File: src/rtl/ins_mem_loader.sv
`timescale 1ns/1ps
// Instruction-memory writer: turns a length-prefixed big-endian byte stream into word writes and holds the CPU until the image is in.
// Latency: a word is written the cycle after its 4th byte; LOAD_DONE rises the cycle after the final write. Backpressure: IN_READY low in IDLE/DONE and while LOAD_START is high.
module ins_mem_loader #(
    parameter int unsigned DEPTH    = 4001,
    parameter int unsigned ADR_STEP = 4,
    parameter int unsigned ADR_W    = 32
) (
    input  logic             CLK,
    input  logic             RST_N,
    input  logic             LOAD_START,
    input  logic             IN_VALID,
    input  logic [7:0]       IN_BYTE,
    output logic             IN_READY,
    output logic             MEM_WE,
    output logic [ADR_W-1:0] MEM_ADR,
    output logic [31:0]      MEM_WDATA,
    output logic             CPU_HOLD,
    output logic             LOAD_DONE,
    output logic             LOAD_ERR
);

    localparam int unsigned      MAX_WORDS  = (DEPTH - 1) / ADR_STEP + 1;
    localparam logic [ADR_W-1:0] ADR_STEP_W = ADR_W'(ADR_STEP);

    typedef enum logic [2:0] {
        S_IDLE,
        S_LEN_HI,
        S_LEN_LO,
        S_DATA,
        S_DONE,
        S_ERR
    } state_t;

    state_t           state_q, state_d;
    logic [15:0]      len_q, len_d;
    logic [1:0]       byte_cnt_q, byte_cnt_d;
    logic [15:0]      word_cnt_q, word_cnt_d;
    logic [23:0]      asm_q, asm_d;
    logic             we_q, we_d;
    logic [ADR_W-1:0] adr_q, adr_d;
    logic [31:0]      wdata_q, wdata_d;
    logic             done_q, done_d;
    logic             err_q, err_d;
    logic             in_rdy;
    logic             xfer;
    logic [15:0]      len_full;

    always_comb begin
        state_d    = state_q;
        len_d      = len_q;
        byte_cnt_d = byte_cnt_q;
        word_cnt_d = word_cnt_q;
        asm_d      = asm_q;
        we_d       = 1'b0;
        adr_d      = adr_q;
        wdata_d    = wdata_q;
        in_rdy     = 1'b0;
        len_full   = {len_q[15:8], IN_BYTE};

        case (state_q)
            S_LEN_HI, S_LEN_LO, S_DATA, S_ERR: in_rdy = 1'b1;
            default:                           in_rdy = 1'b0;
        endcase
        // A restart blocks the stream for one cycle so no byte lands in the old load.
        if (LOAD_START) begin
            in_rdy = 1'b0;
        end
        xfer = IN_VALID && in_rdy;

        if (LOAD_START) begin
            state_d    = S_LEN_HI;
            len_d      = 16'd0;
            byte_cnt_d = 2'd0;
            word_cnt_d = 16'd0;
        end else begin
            case (state_q)
                S_LEN_HI: begin
                    if (xfer) begin
                        len_d[15:8] = IN_BYTE;
                        state_d     = S_LEN_LO;
                    end
                end
                S_LEN_LO: begin
                    if (xfer) begin
                        len_d = len_full;
                        if (len_full == 16'd0) begin
                            state_d = S_DONE;
                        end else if ({16'd0, len_full} > MAX_WORDS) begin
                            state_d = S_ERR;
                        end else begin
                            state_d = S_DATA;
                        end
                    end
                end
                S_DATA: begin
                    if (xfer) begin
                        asm_d      = {asm_q[15:0], IN_BYTE};
                        byte_cnt_d = byte_cnt_q + 2'd1;
                        if (byte_cnt_q == 2'd3) begin
                            we_d       = 1'b1;
                            wdata_d    = {asm_q, IN_BYTE};
                            adr_d      = ADR_W'(word_cnt_q) * ADR_STEP_W;
                            word_cnt_d = word_cnt_q + 16'd1;
                            // The final write issues from DONE, so DONE's flags trail it by one cycle.
                            if (word_cnt_q + 16'd1 == len_q) begin
                                state_d = S_DONE;
                            end
                        end
                    end
                end
                default: state_d = state_q;
            endcase
        end

        done_d = (state_q == S_DONE) && (state_d == S_DONE);
        err_d  = (state_d == S_ERR);
    end

    always_ff @(posedge CLK or negedge RST_N) begin
        if (!RST_N) begin
            state_q    <= S_IDLE;
            len_q      <= 16'd0;
            byte_cnt_q <= 2'd0;
            word_cnt_q <= 16'd0;
            asm_q      <= 24'd0;
            we_q       <= 1'b0;
            adr_q      <= '0;
            wdata_q    <= 32'd0;
            done_q     <= 1'b0;
            err_q      <= 1'b0;
        end else begin
            state_q    <= state_d;
            len_q      <= len_d;
            byte_cnt_q <= byte_cnt_d;
            word_cnt_q <= word_cnt_d;
            asm_q      <= asm_d;
            we_q       <= we_d;
            adr_q      <= adr_d;
            wdata_q    <= wdata_d;
            done_q     <= done_d;
            err_q      <= err_d;
        end
    end

    assign IN_READY  = in_rdy;
    assign MEM_WE    = we_q;
    assign MEM_ADR   = adr_q;
    assign MEM_WDATA = wdata_q;
    assign CPU_HOLD  = !done_q;
    assign LOAD_DONE = done_q;
    assign LOAD_ERR  = err_q;

endmodule

File: config.mk
export PLATFORM = ihp-sg13g2
export DESIGN_NAME = ins_mem_loader
export DESIGN_NICKNAME = d
export VERILOG_FILES = /design/src/rtl/ins_mem_loader.sv
export SDC_FILE = /design/constraint.sdc
export NUM_CORES = 1
export LEC_CHECK = 0
export BUFFER_PORTS_ARGS = -buffer_cell sg13g2_buf_1
export CORE_UTILIZATION = 35
export CTS_BUF_LIST = sg13g2_buf_2
export CTS_CLUSTER_DIAMETER = 120
export DETAILED_ROUTE_END_ITERATION = 10
export HOLD_SLACK_MARGIN = 0.06
export PLACE_DENSITY = 0.55
export SETUP_SLACK_MARGIN = 0.02
export SYNTH_ARGS = -nofsm -noshare
export SYNTH_HDL_FRONTEND = slang
export SYNTH_SLANG_ARGS = --single-unit
export TNS_END_PERCENT = 100
File: constraint.sdc
create_clock -name CLK -period 1.34 [get_ports CLK]
set_input_delay 0.134 -clock CLK [delete_from_list [all_inputs] [get_ports CLK]]
set_output_delay 0.134 -clock CLK [all_outputs]
set_load 0.03 [all_outputs]
Word level (Yosys, flattened, before mapping)
Cells that the tools add are included.
{"block": "classes", "magnitude_cmp": 1, "n_mux": 27, "n_bitwise": 1, "n_reduce_logical": 16, "eq_ne": 10, "n_addsub": 2}
{"operator": "$mux W16", "count": 5}
{"operator": "$mux W3", "count": 8}
{"operator": "$mux W8", "count": 3}
{"operator": "$add A16 B1 Y16 const B", "count": 1}
{"operator": "$eq A16 B16 Y1", "count": 1}
{"operator": "$gt A16 B10 Y1 const B", "count": 1}
{"operator": "$logic_not A16 Y1", "count": 1}
{"operator": "$pmux W8 S2", "count": 1}
{"operator": "$eq A3 B3 Y1 const B", "count": 4}
{"operator": "$reduce_bool A2 Y1", "count": 5}
{"operator": "$pmux W3 S3", "count": 1}
{"operator": "$reduce_and A3 Y1", "count": 3}
{"operator": "$eq A3 B2 Y1 const B", "count": 2}
{"operator": "$mux W1", "count": 6}
{"operator": "$mux W2", "count": 3}
{"operator": "$reduce_and A2 Y1", "count": 2}
{"operator": "$reduce_and A4 Y1", "count": 1}
{"operator": "$reduce_or A4 Y1", "count": 1}
{"operator": "$eq A3 B1 Y1 const B", "count": 1}
{"operator": "$add A2 B1 Y2 const B", "count": 1}
{"operator": "$eq A2 B2 Y1 const B", "count": 1}
{"operator": "$logic_and A1 B1 Y1", "count": 2}
{"operator": "$ne A2 B2 Y1 const B", "count": 1}
{"operator": "$logic_not A1 Y1", "count": 1}
{"operator": "$not A1 Y1", "count": 1}
{"block": "word_totals", "word_cells": 68, "register_bits": 112, "input_bits": 12, "out_inout_bits": 69}

Depth between registers and ports, before layout
Gate-level depths: netlist of the first run.
{"block": "depth", "word_depth": 10, "mapped_depth": 11, "ltp_nobuf": 7}

Worst setup path after synthesis of the first run
OpenSTA, ideal clock, no wires.
{"block": "synth_timing", "path_type": "register -> register", "from": "reg word_cnt_q[3]", "to": "reg state_q[2]", "t_arrival_ns": 1.165, "n_path_buf": 2, "setup_slack_ns": 0.049, "period_less_slack_ns": 1.291, "path_stages_with_launch": 9, "cell_sequence": "dfrbpq_1 > buf_8 > and4_1 > buf_8 > nand4_1 > nor3_1 > a221oi_1 > or4_1 > o21ai_1"}
{"block": "synth_between", "elab_chain_len": 7}
{"item": "from (decl)", "line": "38", "rtl": "logic [15:0] word_cnt_q, word_cnt_d;"}
{"item": "from (signal assigned)", "line": "136", "rtl": "word_cnt_q <= word_cnt_d;"}
{"item": "$add A16 B1 Y16", "line": "106", "rtl": "if (word_cnt_q + 16'd1 == len_q) begin"}
{"item": "$eq A16 B16 Y1", "line": "106"}
{"item": "$mux W3", "line": "106"}
{"item": "$mux W3", "line": "100", "rtl": "if (byte_cnt_q == 2'd3) begin"}
{"item": "$mux W3", "line": "97", "rtl": "if (xfer) begin"}
{"item": "$pmux W3 S3", "line": "77", "rtl": "case (state_q)"}
{"item": "$mux W3", "line": "71", "rtl": "if (LOAD_START) begin"}
{"item": "via state_d[2]", "line": "35", "rtl": "state_t state_q, state_d;"}
{"item": "to (signal assigned)", "line": "133", "rtl": "state_q <= state_d;"}
{"item": "to (decl)", "line": "35"}
The timed path passes the listed nets, and every way through them passes these cells.
A chain may end at the register's enable or synchronous reset.

Worst setup path after layout of the first run
{"block": "layout_timing", "from": "reg word_cnt_q[1]", "to": "reg state_q[2]"}
The elaborated chain is that of the path after synthesis.

==> results of run 1 <==
[cell type report]
class | count | area, µm² | share of cell area (%)
multi-input cells | 314 | 3723 | 33.86
flip-flops and latches | 112 | 5501 | 50.02
repair buffers | 174 | 1432 | 13.02
inverters | 12 | 70.76 | 0.6435
tie cells | 16 | 116.1 | 1.056
clock buffers | 17 | 154.2 | 1.402
[cells in the mapped netlist (all sizes together)]
| library cell | number | area share (%) |
|---|---|---|
| nand2b | 20 | 1.9 |
| tielo | 1 | 0.074 |
| nand3 | 13 | 1.2 |
| nor2b | 10 | 0.92 |
| or4 | 1 | 0.15 |
| dfrbpq | 112 | 56 |
| a22oi | 2 | 0.22 |
| and4 | 4 | 0.59 |
| nand3b | 2 | 0.26 |
| and3 | 2 | 0.26 |
| nor4 | 13 | 1.6 |
| a21o | 5 | 0.65 |
| nand4 | 8 | 0.89 |
| buf | 55 | 5.8 |
| xnor2 | 11 | 1.6 |
| nand2 | 41 | 3.0 |
| mux2 | 78 | 14 |
| nor3 | 6 | 0.63 |
| nor2 | 23 | 1.8 |
| a221oi | 2 | 0.30 |
| o21ai | 35 | 3.2 |
| or2 | 1 | 0.092 |
| or3 | 1 | 0.13 |
| inv | 12 | 0.72 |
| xor2 | 8 | 1.2 |
| and2 | 5 | 0.46 |
| a21oi | 23 | 2.1 |
[how the worst max path moves through the flow]
stage / from / end / slack, ns
floorplan: word_cnt_q[3] / state_q[2] / 0.05
global placement: word_cnt_q[1] / state_q[2] / 0.008
detailed placement: word_cnt_q[1] / state_q[2] / 0.0006
CTS: word_cnt_q[3] / state_q[2] / 0.02
global route: word_cnt_q[1] / state_q[2] / -0.06
finish: word_cnt_q[1] / state_q[2] / 0.03
[power by group]
part / switching, W / total [W] / internal (W)
clock: 0.000671 / 0.000922 / 0.000250
combinational: 0.000387 / 0.000799 / 0.000412
sequential: 0.000215 / 0.00525 / 0.00503
[cell families after synthesis]
group           synth area share (%)
xor+xnor                       2.808
other cells                  0.07388
buf+inv                        6.502
mux                            14.41
flops                          55.86
compound gates                 6.519
simple gates                   13.83
[worst max-delay path: cells and delay by family, from the launching register on]
family / cells / cell delay (ns)
flops: 1 / 0.23
buf+inv: 2 / 0.20
compound gates: 2 / 0.19
mux: 1 / 0.13
simple gates: 3 / 0.44
[what timing repair did]
action                                  in CTS  in global routing
endpoints found under the hold margin        6                  4
hold buffers                                 3                  1
pin swaps                                    2                 18
endpoints found under the setup margin       3                 35
gates resized for setup                      4                 16
setup buffers                                1                 10
[flip-flops by register name, summed over array words and instances (netlist names)]
name	flops
state_q	3
LOAD_DONE	1
MEM_WDATA	32
len_q	16
word_cnt_q	16
MEM_ADR	16
LOAD_ERR	1
MEM_WE	1
byte_cnt_q	2
asm_q	24
[placed cells by master, fill, tap and decap left out, types with 4 or more instances in the layout]
cell type      Yosys  layout
nor2_1            21      20
nor3_1             5       4
xor2_1             8       8
a21o_1             5       5
nor4_1            12      10
nand3_1           13      13
buf_2             12      33
nand4_1            8       8
a21oi_1           23      23
and2_1             5       5
xnor2_1           11      11
nand2b_1          19      19
buf_8              5       5
mux2_1            78      78
dfrbpq_1         112     104
buf_1             29     146
nor2b_1           10      10
tielo              1      16
dfrbpq_2           0       8
inv_1             11      11
and4_1             4       4
o21ai_1           35      35
dlygate4sd3_1      0       4
nand2_1           41      41
[stage by stage]
| stage | power, W | hold slack, ns |
|---|---|---|
| after floorplan | 0.005837 | 0.2310 |
| after global placement | 0.006085 | 0.2746 |
| after detailed placement | 0.006109 | 0.2778 |
| after CTS | 0.006968 | 0.06592 |
| after global routing | 0.007229 | 0.06499 |
| final | 0.006967 | 0.1213 |
[routing by layer]
layer,routed length (µm),up-vias,GRT usage (%)
Metal5,0,-,0
Metal4,262,0,0.04315
Metal3,8512,51,10.09
Metal2,9853,1858,15.06
Metal1,-,2053,-
==> impl_metrics.env, run 1 <==
export IMPL_min_period_ns=1.311
export IMPL_critical_path_class="register to register"
export IMPL_fin_setup_tns_ns=0
export IMPL_ys_warn_count=1
export IMPL_irDropWorstVdd_mv=9.996
export IMPL_clock_fmax_mhz=763.0
export IMPL_skew_ns=0.01731
export IMPL_detail_route_wl_per_cell_um=28.88
export IMPL_drtPass1Iterations=4
export IMPL_tightest_slew_ns=0.2347
export IMPL_via_count=3962
export IMPL_syn_to_final_growth_pct=11.95
export IMPL_place_inst=613
export IMPL_cp_cell_sequence="nand4_1 -> buf_2 -> buf_1 -> mux2_1 -> nor4_2 -> o21ai_1 -> or4_1 -> o21ai_1"
export IMPL_power_density_mw_per_mm2=633.5
export IMPL_postLayoutCellArea_mm2=0.01100
export IMPL_overflow=0
export IMPL_status="finished, violations left"
export IMPL_grt_max_degree=17
export IMPL_ant_nets=0
export IMPL_die_h_um=202.5
export IMPL_fin_util_pct=40.50
export IMPL_final_nets=659
export IMPL_critPathMaxStageDelay_ns=0.23
export IMPL_cts_root_buf="buf_2"
export IMPL_min_period_over_period_pct=97.81
export IMPL_maxSlewViolCount=0
export IMPL_first_global_vias=4181
export IMPL_crit_required_ns=1.58
export IMPL_cts_tree="done"
export IMPL_drv_cap=0
export IMPL_cpMaxStageDelayCell="dfrbpq_2"
export IMPL_synth_area_mm2=0.009823
export IMPL_holdCritPathClass="input port to register"
export IMPL_setup_slack_ns=0.02934
export IMPL_hpwl_um=14450
export IMPL_num_antenna_cells=0
export IMPL_critPathMaxFanout=6
export IMPL_fill_cells=1672
export IMPL_clockBufferDepth=2
export IMPL_min_path_cells=4
export IMPL_cpMostUsedCell="o21ai_1"
export IMPL_start_util_pct=36.18
export IMPL_grt_pass1_wl_um=29050
export IMPL_instances_no_fill=645
export IMPL_dpl_cell_area_mm2=0.01063
export IMPL_cts_buffers=17
export IMPL_io_buffers=64
export IMPL_synth_seq_area_share_pct=55.86
export IMPL_tap_cells=0
export IMPL_wirelength_um=18630
export IMPL_reg2reg_depth=8
export IMPL_post_place_ws_ns=0.0006025
export IMPL_r2r_start="word_cnt_q[1]"
export IMPL_grtUsageTotal_pct=6.167
export IMPL_maxSlewHeadroom_pct=90.64
export IMPL_num_io_pins=81
export IMPL_hp_start="IN_BYTE[4]"
export IMPL_h_tree_depth=4
export IMPL_leakage_nw=1058
export IMPL_synth_seq_cells=112
export IMPL_finalHoldViolCount=0
export IMPL_drt_iter0_drc=208
export IMPL_antenna_found_initial=0
export IMPL_min_to="len_q[4]"
export IMPL_setup_violations=0
export IMPL_worstSetupStartpointType="register"
export IMPL_synthCells=494
export IMPL_drv_fanout=1
export IMPL_cts_sinks=112
export IMPL_drive_gt1_share_pct=9.147
export IMPL_ys_types=35
export IMPL_fp_dieW_um=202.5
export IMPL_clock_latency_ns=0.37
export IMPL_drc=0
export IMPL_violations="max-fanout violations"
export IMPL_placementRows=43
export IMPL_grt_setup_unrepaired="yes"
export IMPL_syn_avg_cell_area_um2=19.88
export IMPL_critPathCaptureType="register"
export IMPL_fp_coreArea_mm2=0.02715
export IMPL_viasPerCell=6.143
export IMPL_path_clk_slew_ns=0.09
export IMPL_dieArea_mm2=0.04102
export IMPL_arrival_ns=1.55
export IMPL_gp_congestion=0.4901
export IMPL_r2r_end="state_q[2]"
export IMPL_r2r_slack_ns=0.03
Note: power is estimated with default switching activity, not from simulation.
==> run 2, diff against run 1 <==
--- a/config.mk
+++ b/config.mk
@@ -6,14 +6,13 @@
 export NUM_CORES = 1
 export LEC_CHECK = 0
 export BUFFER_PORTS_ARGS = -buffer_cell sg13g2_buf_1
-export CORE_UTILIZATION = 35
+export CORE_UTILIZATION = 37
 export CTS_BUF_LIST = sg13g2_buf_2
 export CTS_CLUSTER_DIAMETER = 120
 export DETAILED_ROUTE_END_ITERATION = 10
 export HOLD_SLACK_MARGIN = 0.06
-export PLACE_DENSITY = 0.55
+export PLACE_DENSITY = 0.58
 export SETUP_SLACK_MARGIN = 0.02
 export SYNTH_ARGS = -nofsm -noshare
 export SYNTH_HDL_FRONTEND = slang
 export SYNTH_SLANG_ARGS = --single-unit
-export TNS_END_PERCENT = 100
==> impl_metrics.env, run 2 (same netlist as run 1, synthesis figures left out) <==
export IMPL_fp_dieW_um=197.9
export IMPL_grt_setup_unrepaired="yes"
export IMPL_crit_required_ns=1.58
export IMPL_detail_route_wl_per_cell_um=28.73
export IMPL_setup_violations=1
export IMPL_violations="max-fanout violations, negative setup slack"
export IMPL_setup_slack_ns=-0.004518
export IMPL_first_global_vias=4138
export IMPL_post_place_ws_ns=-0.03378
export IMPL_drv_cap=0
export IMPL_hpwl_um=14120
export IMPL_clock_latency_ns=0.37
export IMPL_path_clk_slew_ns=0.09
export IMPL_grtUsageTotal_pct=6.298
export IMPL_start_util_pct=38.14
export IMPL_use_metal3_pct=10.22
export IMPL_busiest_layer="Metal2"
export IMPL_clock_fmax_mhz=743.8
export IMPL_arrival_ns=1.59
export IMPL_fp_coreArea_mm2=0.02576
export IMPL_drtPass1Iterations=4
export IMPL_io_buffers=64
export IMPL_finalHoldViolCount=0
export IMPL_irDropWorstVdd_mv=5.190
export IMPL_syn_to_final_growth_pct=11.88
export IMPL_num_antenna_cells=0
export IMPL_critPathMaxFanout=6
export IMPL_critPathCaptureType="register"
export IMPL_cts_buffers=17
export IMPL_worstSetupStartpointType="register"
export IMPL_leakage_nw=972.8
export IMPL_antenna_found_initial=0
export IMPL_grt_use_metal2_pct=15.51
export IMPL_num_io_pins=81
export IMPL_grt_max_degree=17
export IMPL_maxSlewHeadroom_pct=90.95
export IMPL_placementRows=42
export IMPL_dieArea_mm2=0.03918
export IMPL_cts_root_buf="buf_2"
export IMPL_final_common_cell="buf_1"
export IMPL_cts_sinks=112
export IMPL_fill_cells=1540
export IMPL_min_period_ns=1.345
export IMPL_tightest_slew_ns=0.2268
export IMPL_final_nets=655
export IMPL_grt_pass1_wl_um=28140
export IMPL_drc=0
export IMPL_power_density_mw_per_mm2=632.5
export IMPL_die_h_um=197.9
export IMPL_skew_ns=0.01893
export IMPL_final_cell_mix="buf_1, dfrbpq_1, mux2_1"
export IMPL_tap_cells=0
export IMPL_drive_gt1_share_pct=11.23
export IMPL_via_count=3968
export IMPL_drt_iter0_drc=229
export IMPL_clockBufferDepth=2
export IMPL_metal4_usage_pct=0
export IMPL_fin_util_pct=42.67
export IMPL_largest_reg_flops=32
export IMPL_overflow=0
export IMPL_min_period_over_period_pct=100.3
export IMPL_status="finished, violations left"
export IMPL_wirelength_um=18420
export IMPL_h_tree_depth=4
export IMPL_holdCritPathClass="input port to async pin"
export IMPL_ant_nets=0
export IMPL_cts_tree="done"
export IMPL_viasPerCell=6.190
export IMPL_r2r_slack_ns=-0.005
export IMPL_critical_path_class="register to register"
export IMPL_drv_fanout=1
export IMPL_gp_congestion=0.5129
export IMPL_maxSlewViolCount=0
[run 2: cell types whose count changed in the layout (fill, tap and decap cells not counted), moves of 2 or more]
| cell | previous run | this run |
|---|---|---|
| buf_1 | 146 | 135 |
| buf_2 | 33 | 41 |
| buf_8 | 5 | 1 |
| dfrbpq_1 | 104 | 101 |
| dfrbpq_2 | 8 | 11 |
| nor4_1 | 10 | 7 |
| nor4_2 | 3 | 6 |
| dlygate4sd3_1 | 4 | 6 |
[run 2: routing by layer]
| layer | up-vias | routed length (µm) |
|---|---|---|
| Metal2 | 1853 | 9638 |
| Metal1 | 2050 | - |
| Metal5 | - | 0 |
| Metal4 | 0 | 548 |
| Metal3 | 65 | 8227 |
[run 2: timing repair]
item,CTS,global route
setup buffers,2,9
hold buffers,3,3
hold endpoints to repair,9,4
endpoints found under the setup margin,2,77
pin swaps,1,9
gates resized for setup,7,24
[run 2: final cells by class]
class                           instances  area, µm²  share of cell area [%]
Sequential cell                       112       5507                   50.11
Multi-Input combinational cell        314       3765                   34.26
Timing Repair Buffer                  170       1377                   12.53
Clock buffer                           17      154.2                   1.403
Tie cell                               16      116.1                   1.057
Inverter                               12      70.76                  0.6439
[run 2: per-stage QoR]
stage	instances	setup TNS (ns)	instance area (µm²)	hold slack, ns	total power [W]
finish	641	-0.004518	10990	0.1053	0.006951
global route	641	-0.09487	10990	0.07796	0.007201
CTS	629	0	10780	0.07367	0.006954
detailed placement	607	-0.03378	10540	0.2797	0.006099
global placement	607	0	10540	0.2723	0.006076
floorplan	509	0	9932	0.2310	0.005837
[run 2: critical path, stage by stage (launching register included)]
cell,delay (ns)
dfrbpq_2,0.23
nand4_1,0.12
buf_2,0.14
buf_1,0.08
mux2_1,0.14
nor4_2,0.11
o21ai_1,0.14
or4_1,0.22
o21ai_1,0.05
[run 2: worst paths after layout]
check | cells past startpoint | to | startpoint
worst min register to register | 2 | MEM_ADR[14] | MEM_ADR[14]
worst min-delay path | 1 | MEM_WDATA[9] | RST_N
max in group asynchronous | 3 | MEM_WDATA[28] | RST_N
worst max register to register | 8 | state_q[2] | word_cnt_q[1]
worst max-delay path | 8 | state_q[2] | word_cnt_q[1]
min in group CLK | 4 | len_q[5] | IN_BYTE[5]
[run 2: power breakdown]
part	internal, W	switching [W]
logic	0.000409	0.000380
clock network	0.000250	0.000671
registers	0.00503	0.000208
==> run 3, diff against run 2 <==
--- a/config.mk
+++ b/config.mk
@@ -11,7 +11,8 @@
 export CTS_CLUSTER_DIAMETER = 120
 export DETAILED_ROUTE_END_ITERATION = 10
 export HOLD_SLACK_MARGIN = 0.06
-export PLACE_DENSITY = 0.58
+export PLACE_DENSITY_LB_ADDON = 0.3
+export RECOVER_POWER = 50
 export SETUP_SLACK_MARGIN = 0.02
 export SYNTH_ARGS = -nofsm -noshare
 export SYNTH_HDL_FRONTEND = slang
==> impl_metrics.env, run 3 (same netlist as run 1, synthesis figures left out) <==
export IMPL_r2r_end="state_q[2]"
export IMPL_io_buffers=64
export IMPL_cp_cell_sequence="and4_1 -> nand4_1 -> buf_2 -> mux2_1 -> a221oi_1 -> buf_2 -> or4_1 -> o21ai_1"
export IMPL_metal4_usage_pct=0
export IMPL_leakage_nw=970.1
export IMPL_critPathCaptureType="register"
export IMPL_start_util_pct=38.14
export IMPL_overflow=0
export IMPL_detail_route_wl_per_cell_um=27.55
export IMPL_violations="max-fanout violations"
export IMPL_cts_sinks=112
export IMPL_clock_latency_ns=0.35
export IMPL_path_depth=8
export IMPL_finalHoldViolCount=0
export IMPL_grt_setup_unrepaired="yes"
export IMPL_holdCritPathClass="input port to register"
export IMPL_die_h_um=197.9
export IMPL_cp_num_buf_inv=2
export IMPL_min_period_ns=1.305
export IMPL_grtUsageTotal_pct=6.096
export IMPL_min_path_cells=3
export IMPL_startpoint="word_cnt_q[8]"
export IMPL_critical_path_class="register to register"
export IMPL_busiest_layer="Metal2"
export IMPL_reg2reg_depth=8
export IMPL_tap_cells=0
export IMPL_holdWs_ns=0.1110
export IMPL_crit_required_ns=1.57
export IMPL_critPathMaxFanout=3
export IMPL_cts_tree="done"
export IMPL_fill_cells=1547
export IMPL_path_clk_slew_ns=0.09
export IMPL_irDropWorstVdd_mv=8.880
export IMPL_viasPerCell=6.026
export IMPL_power_density_mw_per_mm2=629.1
export IMPL_min_period_over_period_pct=97.40
export IMPL_use_metal3_pct=10.11
export IMPL_syn_to_final_growth_pct=12.17
export IMPL_tightest_slew_ns=0.2592
export IMPL_drv_cap=0
export IMPL_maxSlewHeadroom_pct=89.66
export IMPL_wirelength_um=17850
export IMPL_path_delay_family="simple AND/OR/NAND/NOR gates"
export IMPL_drt_iter0_drc=162
export IMPL_clockBufferDepth=2
export IMPL_final_cell_mix="buf_1, dfrbpq_1, mux2_1"
export IMPL_largest_reg_flops=32
export IMPL_fin_util_pct=42.78
export IMPL_drv_fanout=1
export IMPL_cp_endpoint="state_q[2]"
export IMPL_drc=0
export IMPL_num_antenna_cells=0
export IMPL_placementRows=42
export IMPL_cpMostUsedCell="buf_2"
export IMPL_worstSetupStartpointType="register"
export IMPL_num_io_pins=81
export IMPL_ant_nets=0
export IMPL_antenna_found_initial=0
export IMPL_grt_max_degree=17
export IMPL_arrival_ns=1.54
export IMPL_fp_coreArea_mm2=0.02576
export IMPL_cts_root_buf="buf_2"
export IMPL_h_tree_depth=4
export IMPL_maxSlewViolCount=0
export IMPL_grt_use_metal2_pct=14.73
export IMPL_dieArea_mm2=0.03918
export IMPL_setup_violations=0
export IMPL_gp_congestion=0.5013
export IMPL_via_count=3905
export IMPL_cpMaxStageDelayCell="dfrbpq_2"
export IMPL_cts_buffers=17
export IMPL_critPathMaxStageDelay_ns=0.22
export IMPL_clock_fmax_mhz=766.2
export IMPL_hpwl_um=14040
export IMPL_skew_ns=0.01413
export IMPL_drive_gt1_share_pct=9.877
export IMPL_fp_dieW_um=197.9
export IMPL_first_global_vias=4167
export IMPL_r2r_slack_ns=0.03
export IMPL_final_common_cell="buf_1"
export IMPL_status="finished, violations left"
export IMPL_drtPass1Iterations=5
export IMPL_r2r_start="word_cnt_q[8]"
export IMPL_grt_pass1_wl_um=27540
export IMPL_final_nets=662
[run 3: changes by cell type in the layout (fill, tap and decap cells not counted), sizes merged]
cell / change
buf: +11
dlygate4sd3: -4
[run 3: per-stage QoR]
stage	setup TNS (ns)	cell area [µm²]	power (W)	std cells	setup slack (ns)
after detailed placement	0	10660	0.006106	617	0.001754
final	0	11020	0.006932	648	0.03482
after global routing	-0.07795	11020	0.007184	648	-0.04450
after global placement	0	10660	0.006085	617	0.03284
after CTS	0	10830	0.006946	635	0.004565
after floorplan	0	9932	0.005837	509	0.04877
[run 3: metal layers]
layer	vias to the layer above	share of wire, %	wire [µm]
Metal5	-	0.30	53
Metal3	62	45	8065
Metal2	1773	53	9401
Metal1	2066	-	-
Metal4	4	1.8	330
[run 3: power breakdown]
group	switching (W)	internal, W
clock network	0.000666	0.000250
logic	0.000389	0.000397
registers	0.000199	0.00503
total	0.00125	0.00568
[run 3: tightest hold or removal path, stage by stage]
cell and delay (ns):
buf_1 0.06, buf_1 0.17, nor3_1 0.08
[run 3: repair_timing]
item                                    4_1_cts  5_1_grt
gates cloned                                  0        0
endpoints found under the setup margin        3       43
gates resized for setup                       1       31
hold buffers                                  1        1
pin swaps                                     1       13
setup buffers                                 0       13
endpoints found under the hold margin         2        1
[run 3: worst min-delay path by stage]
| stage | startpoint | to | slack [ns] |
|---|---|---|---|
| after global routing | IN_BYTE[2] | asm_q[2] | 0.08 |
| after CTS | IN_BYTE[1] | len_q[9] | 0.08 |
| after detailed placement | MEM_ADR[14] | MEM_ADR[14] | 0.28 |
| after floorplan | RST_N | LOAD_DONE | 0.23 |
| final | LOAD_START | LOAD_DONE | 0.11 |
| after global placement | MEM_ADR[6] | MEM_ADR[6] | 0.28 |
[run 3: layout make-up]
type	instances	area, µm²	share of cell area, %
Sequential cell	112	5512	50.02
Tie cell	16	116.1	1.054
Multi-Input combinational cell	314	3738	33.92
Clock buffer	17	154.2	1.400
Timing Repair Buffer	177	1428	12.96
Inverter	12	70.76	0.6422
